### config.mk
export PLATFORM = ihp-sg13g2
export DESIGN_NAME = frontend_ctrl_flat
export DESIGN_NICKNAME = d
export VERILOG_FILES = /design/src/rtl/frontend_ctrl_if.sv /design/src/rtl/frontend_ctrl.sv /design/src/flat_wrapper.sv
export SDC_FILE = /design/constraint.sdc
export NUM_CORES = 1
export LEC_CHECK = 0
export BUFFER_PORTS_ARGS = -buffer_cell sg13g2_buf_2
export CAP_MARGIN = 5
export CORE_UTILIZATION = 50
export CTS_CLUSTER_DIAMETER = 120
export CTS_CLUSTER_SIZE = 7
export DETAILED_ROUTE_END_ITERATION = 7
export PLACE_DENSITY_LB_ADDON = 0.1
export SKIP_CTS_REPAIR_TIMING = 1
export SYNTH_ARGS = -nofsm -noshare
export SYNTH_HDL_FRONTEND = slang
export SYNTH_SLANG_ARGS = --single-unit
export TNS_END_PERCENT = 100
### constraint.sdc
create_clock -name i_clk -period 1.7 [get_ports i_clk]
set_input_delay 0.51 -clock i_clk [delete_from_list [all_inputs] [get_ports i_clk]]
set_output_delay 0.51 -clock i_clk [all_outputs]
set_load 0.05 [all_outputs]
### src/rtl/frontend_ctrl_if.sv
// Bundle of front-end control signals between the backend/Sched side and frontend_ctrl.
// Redirect is a valid-only strobe with no ready. Sched accepts the ID instruction in any cycle where it does not assert i_sched_stall.
interface frontend_ctrl_if #(
  parameter int PC_WIDTH  = 32,
  parameter int CNT_WIDTH = 32
);
  logic                 i_redirect_valid;
  logic [PC_WIDTH-1:0]  i_redirect_pc;
  logic                 i_sched_stall;
  logic                 i_id_except_valid;
  logic                 i_stall_cnt_clr;

  logic                 o_flush;
  logic                 o_stall;
  logic                 o_fetch_hold;
  logic                 o_redirect_valid;
  logic [PC_WIDTH-1:0]  o_redirect_pc;
  logic [1:0]           o_state;
  logic [CNT_WIDTH-1:0] o_stall_cnt;

  modport master (
    output i_redirect_valid, i_redirect_pc, i_sched_stall,
           i_id_except_valid, i_stall_cnt_clr,
    input  o_flush, o_stall, o_fetch_hold, o_redirect_valid,
           o_redirect_pc, o_state, o_stall_cnt
  );

  modport slave (
    input  i_redirect_valid, i_redirect_pc, i_sched_stall,
           i_id_except_valid, i_stall_cnt_clr,
    output o_flush, o_stall, o_fetch_hold, o_redirect_valid,
           o_redirect_pc, o_state, o_stall_cnt
  );
endinterface

### src/rtl/frontend_ctrl.sv
// Front-end sequencer: per-stage flush/stall for IA/ID, fetch redirects (incl. boot),
// fetch hold after an accepted exception, and a saturating backpressure stall counter.
module frontend_ctrl #(
  parameter int                    PC_WIDTH     = 32,
  parameter logic [PC_WIDTH-1:0]   RESET_PC     = 32'h8000_0000,
  parameter int                    FLUSH_CYCLES = 2,
  parameter int                    CNT_WIDTH    = 32
) (
  input logic           i_clk,
  input logic           i_rst,
  frontend_ctrl_if.slave fe
);

  typedef enum logic [1:0] {
    ST_RUN   = 2'd0,
    ST_FLUSH = 2'd1,
    ST_DRAIN = 2'd2
  } state_e;

  // FLUSH_CYCLES must lie in 1..15 to fit the 4-bit flush counter.
  localparam logic [3:0]           FLUSH_CNT = 4'(FLUSH_CYCLES);
  localparam logic [CNT_WIDTH-1:0] CNT_ONE   = {{(CNT_WIDTH-1){1'b0}}, 1'b1};
  localparam logic [CNT_WIDTH-1:0] CNT_MAX   = {CNT_WIDTH{1'b1}};

  state_e               state_q, state_d;
  logic [3:0]           cnt_q, cnt_d;
  logic [PC_WIDTH-1:0]  pc_q, pc_d;
  logic [CNT_WIDTH-1:0] stall_cnt_q, stall_cnt_d;

  logic in_flush;
  logic stall_w;

  assign in_flush = (state_q == ST_FLUSH);
  assign stall_w  = !i_rst && !in_flush && fe.i_sched_stall;

  always_ff @(posedge i_clk) begin
    if (i_rst) begin
      state_q     <= ST_FLUSH;
      cnt_q       <= FLUSH_CNT;
      pc_q        <= RESET_PC;
      stall_cnt_q <= '0;
    end else begin
      state_q     <= state_d;
      cnt_q       <= cnt_d;
      pc_q        <= pc_d;
      stall_cnt_q <= stall_cnt_d;
    end
  end

  // Next state: a redirect wins over everything, including a same-cycle exception.
  always_comb begin
    state_d = state_q;
    cnt_d   = cnt_q;
    pc_d    = pc_q;
    if (fe.i_redirect_valid) begin
      state_d = ST_FLUSH;
      cnt_d   = FLUSH_CNT;
      pc_d    = fe.i_redirect_pc;
    end else begin
      case (state_q)
        ST_FLUSH: begin
          if (cnt_q > 4'd1) cnt_d = cnt_q - 4'd1;
          else              state_d = ST_RUN;
        end
        ST_RUN: begin
          if (fe.i_id_except_valid && !fe.i_sched_stall) state_d = ST_DRAIN;
        end
        ST_DRAIN: begin
          state_d = ST_DRAIN;
        end
        default: begin
          state_d = ST_FLUSH;
          cnt_d   = FLUSH_CNT;
        end
      endcase
    end
  end

  always_comb begin
    stall_cnt_d = stall_cnt_q;
    if (fe.i_stall_cnt_clr)                    stall_cnt_d = '0;
    else if (stall_w && stall_cnt_q != CNT_MAX) stall_cnt_d = stall_cnt_q + CNT_ONE;
  end

  // Outputs are forced to their reset-time values while i_rst is high.
  assign fe.o_flush          = i_rst || in_flush;
  assign fe.o_redirect_valid = !i_rst && in_flush && (cnt_q == FLUSH_CNT);
  assign fe.o_redirect_pc    = pc_q;
  assign fe.o_stall          = stall_w;
  assign fe.o_fetch_hold     = !i_rst && (state_q == ST_DRAIN);
  assign fe.o_state          = state_q;
  assign fe.o_stall_cnt      = i_rst ? '0 : stall_cnt_q;

endmodule

### src/flat_wrapper.sv
// flat-port wrapper written by rule: the top's interface ports become plain ports
module frontend_ctrl_flat 
#(
  parameter int                    PC_WIDTH     = 32,
  parameter logic [PC_WIDTH-1:0]   RESET_PC     = 32'h8000_0000,
  parameter int                    FLUSH_CYCLES = 2,
  parameter int                    CNT_WIDTH    = 32
)
  (i_clk, i_rst, fe_i_redirect_valid, fe_i_redirect_pc, fe_i_sched_stall, fe_i_id_except_valid, fe_i_stall_cnt_clr, fe_o_flush, fe_o_stall, fe_o_fetch_hold, fe_o_redirect_valid, fe_o_redirect_pc, fe_o_state, fe_o_stall_cnt);
  frontend_ctrl_if #(.PC_WIDTH(PC_WIDTH), .CNT_WIDTH(CNT_WIDTH)) fe_i ();
  input logic i_clk;
  input logic i_rst;
  input wire logic [$bits(fe_i.i_redirect_valid)-1:0] fe_i_redirect_valid;
  input wire logic [$bits(fe_i.i_redirect_pc)-1:0] fe_i_redirect_pc;
  input wire logic [$bits(fe_i.i_sched_stall)-1:0] fe_i_sched_stall;
  input wire logic [$bits(fe_i.i_id_except_valid)-1:0] fe_i_id_except_valid;
  input wire logic [$bits(fe_i.i_stall_cnt_clr)-1:0] fe_i_stall_cnt_clr;
  output wire logic [$bits(fe_i.o_flush)-1:0] fe_o_flush;
  output wire logic [$bits(fe_i.o_stall)-1:0] fe_o_stall;
  output wire logic [$bits(fe_i.o_fetch_hold)-1:0] fe_o_fetch_hold;
  output wire logic [$bits(fe_i.o_redirect_valid)-1:0] fe_o_redirect_valid;
  output wire logic [$bits(fe_i.o_redirect_pc)-1:0] fe_o_redirect_pc;
  output wire logic [$bits(fe_i.o_state)-1:0] fe_o_state;
  output wire logic [$bits(fe_i.o_stall_cnt)-1:0] fe_o_stall_cnt;
  assign fe_i.i_redirect_valid = fe_i_redirect_valid;
  assign fe_i.i_redirect_pc = fe_i_redirect_pc;
  assign fe_i.i_sched_stall = fe_i_sched_stall;
  assign fe_i.i_id_except_valid = fe_i_id_except_valid;
  assign fe_i.i_stall_cnt_clr = fe_i_stall_cnt_clr;
  assign fe_o_flush = fe_i.o_flush;
  assign fe_o_stall = fe_i.o_stall;
  assign fe_o_fetch_hold = fe_i.o_fetch_hold;
  assign fe_o_redirect_valid = fe_i.o_redirect_valid;
  assign fe_o_redirect_pc = fe_i.o_redirect_pc;
  assign fe_o_state = fe_i.o_state;
  assign fe_o_stall_cnt = fe_i.o_stall_cnt;
  frontend_ctrl #(.PC_WIDTH(PC_WIDTH), .RESET_PC(RESET_PC), .FLUSH_CYCLES(FLUSH_CYCLES), .CNT_WIDTH(CNT_WIDTH)) u_core (.i_clk(i_clk), .i_rst(i_rst), .fe(fe_i));
endmodule
==> flow_summary.toml <==
[outcome]
outcome = "finished with violations"
violations = "fanout limit"

[sta]
hold_viol = 0
clock_skew_ns = 0.00590
tightest_slew_ns = 0.256
drv_fanout = 1
maxSlewViolCount = 0
slew_headroom_pct = 89.8
period_share_pct = 98.1
finalSetupTns_ns = 0
rsz0062_at_grt = "true"
finalSetupViolations = 0
fin_crit_ns = 1.67
layout_setup_ws_ns = 0.0327
max_freq_ghz = 0.600

[placed_design]
numPlacedInstances = 614
place_area_mm2 = 0.00828
portBuffers = 107
dpl.hpwl_mm = 10.8
place.gp.congestion = 0.481
dp_slack_ns = -0.0243

[synth]
yosys.area.top_type = "dfrbpq_1"
yosysWarnings = 1
synthCells = 414
syn_area_mm2 = 0.00666
yosys.cell_types.count = 31
synth.top_cell.area_share_pct = 51.5
ys_ff_latch = 70
synth_area_leaders = "dfrbpq_1 52%, a21oi_1 7.9%, nand2_1 4.8%"
yosysSeqAreaShare_pct = 51.5
synth_ff_type = "dfrbpq_1"
syn_area_per_cell_um2 = 16.1

[route]
drc = 0
ant_nets = 0
dr.pass1.iters = 4
dr_total_vias = 3431
initialDrtViolationCount = 210
wl_per_cell_um = 21.0
routed_wirelength_mm = 13.5
via_per_inst = 5.34

[power]
p_int_w = 0.00309
p_clk_share_pct = 31.7
switching_share_pct = 17.3
pwr-share-seq_pct = 61.1
power_density_mw_per_mm2 = 426
power.switching_w = 0.000647
leakagePower_nw = 302
p_comb_share_pct = 7.2
max-vdd-ir-drop_mv = 9.73

[final_layout]
design_area_mm2 = 0.00879
drive_gt1_share_pct = 22.6
antenna_cells = 0
nNetsFinal = 673
final_cell_mix = "110 x buf_2, 70 x dfrbpq_1, 70 x tiehi"
areaGrowthSynthToFinish_pct = 32.0
final_common_cell = "buf_2"
final_cells = 643

[critical_path]
critPathLaunchType = "input port"
r2r-start = "u_core.stall_cnt_q[6]"
rrSetupSlack_ns = 0.20
worst_r2r_endpoint = "u_core.stall_cnt_q[9]"
crit_path_max_fanout = 8
crit_arrival_ns = 1.16
required_ns = 1.19
end_kind = "output port"
reg2regPathDepth = 6
crit_type = "in2out"

[hold_path]
whs_endpoint = "u_core.fe.o_redirect_pc[30]"
worstHoldStart = "u_core.fe.o_redirect_pc[30]"
hold_path_depth = 2
min_path_type = "reg2reg"

[grt]
grt-ovfl-total = 0
grt_pass1_wl_mm = 21.5
grt_max_degree = 17
antenna_found_initial = 0
grt_pass1_vias = 3484
track_usage_pct = 8.32

[clock_tree]
root_buffer = "buf_4"
cts_sinks = 70
insertion_delay_ns = 0.33
ctsLongestPathBuffers = 2
cts_tree = "built"
numCtsBuffers = 17
clk_pin_slew_worst_paths_ns = 0.03
cts_max_level = 4

[floorplan]
die_w_um = 150
placeableCoreArea_mm2 = 0.0130
die_area_mm2 = 0.0226
die-height_um = 150
tap_cells = 0
start_util_pct = 51.2
io_pins = 108
row_count = 30

[run]
max_cap_viol_count = 0
## logic make-up after synthesis
kind of cell,synth area share (%)
multiplexers,1.09
AND/OR/NAND/NOR,30.0
AO/OA/AOI/OAI,11.8
XOR/XNOR,0.218
buffers and inverters,5.21
other,0.109
flip-flops,51.5
## metal layers
metal	share of wire, %	track usage, %	wire length (um)
Metal2	54	21.7	7340
Metal3	43	12.6	5800
Metal4	2.4	0	327
Metal5	0.10	0	14
## critical path: stages
cell	delay [ns]
buf_2	0.06
buf_2	0.10
buf_8	0.10
buf_2	0.08
buf_2	0.10
nor2b_1	0.10
buf_8	0.11
## layout make-up
class	instances	area, um^2
clock buffers	17	392
clock inverters	10	54.4
fillers	698	4220
inverters	12	65.3
multi-input cells	304	2900
flip-flops and latches	70	3430
tie cells	70	508
repair buffers	160	1440
## per-stage QoR
stage	utilization (%)	power, W	hold WS, ns
4_1_cts	67.1	0.00377	0.306
3_5_place_dp	63.6	0.00257	0.295
2_1_floorplan	-	0.00247	0.274
3_3_place_gp	63.5	0.00257	0.289
6_report	67.6	0.00374	0.302
5_1_grt	67.6	0.00387	0.320
## flip-flops by register name, indices dropped and copies added, names as in the netlist
signal and flops:
u_core.fe.o_state 2, u_core.cnt_q 4, u_core.stall_cnt_q 32, u_core.fe.o_redirect_pc 32
## cells in the mapped netlist, drive strengths merged, types with 2 or more instances
cell / instances
nor3: 14
dfrbpq: 70
o21ai: 22
nor2b: 30
or2: 3
nor4: 5
mux2: 4
a21o: 2
nand3b: 3
and4: 6
nand2b: 32
or3: 14
and3: 5
nand2: 44
nand4: 10
inv: 12
and2: 7
buf: 27
a21oi: 59
nand3: 16
a22oi: 2
nor2: 25
## worst max path at each step
stage | from | endpoint | slack [ns] | depth (start not counted)
3_3_place_gp | i_rst | u_core.stall_cnt_q[8] | 0.06 | 8
5_1_grt | i_rst | fe_o_stall_cnt[28] | -0.02 | 7
4_1_cts | u_core.fe.o_state[1] | fe_o_redirect_valid | -0.03 | 4
3_5_place_dp | i_rst | fe_o_stall_cnt[27] | -0.02 | 7
6_report | i_rst | fe_o_stall_cnt[28] | 0.03 | 7
2_1_floorplan | i_rst | fe_o_stall_cnt[17] | -0.02 | 4
## power by group through the flow
stage	combinational (W)	clock [W]	sequential (W)
2_1_floorplan	0.000106	0	0.00237
3_3_place_gp	0.000261	0	0.00231
3_5_place_dp	0.000267	0	0.00231
4_1_cts	0.000268	0.00121	0.00228
5_1_grt	0.000296	0.00129	0.00229
6_report	0.000269	0.00119	0.00229
No activity file was read; power rests on OpenSTA's default activity.
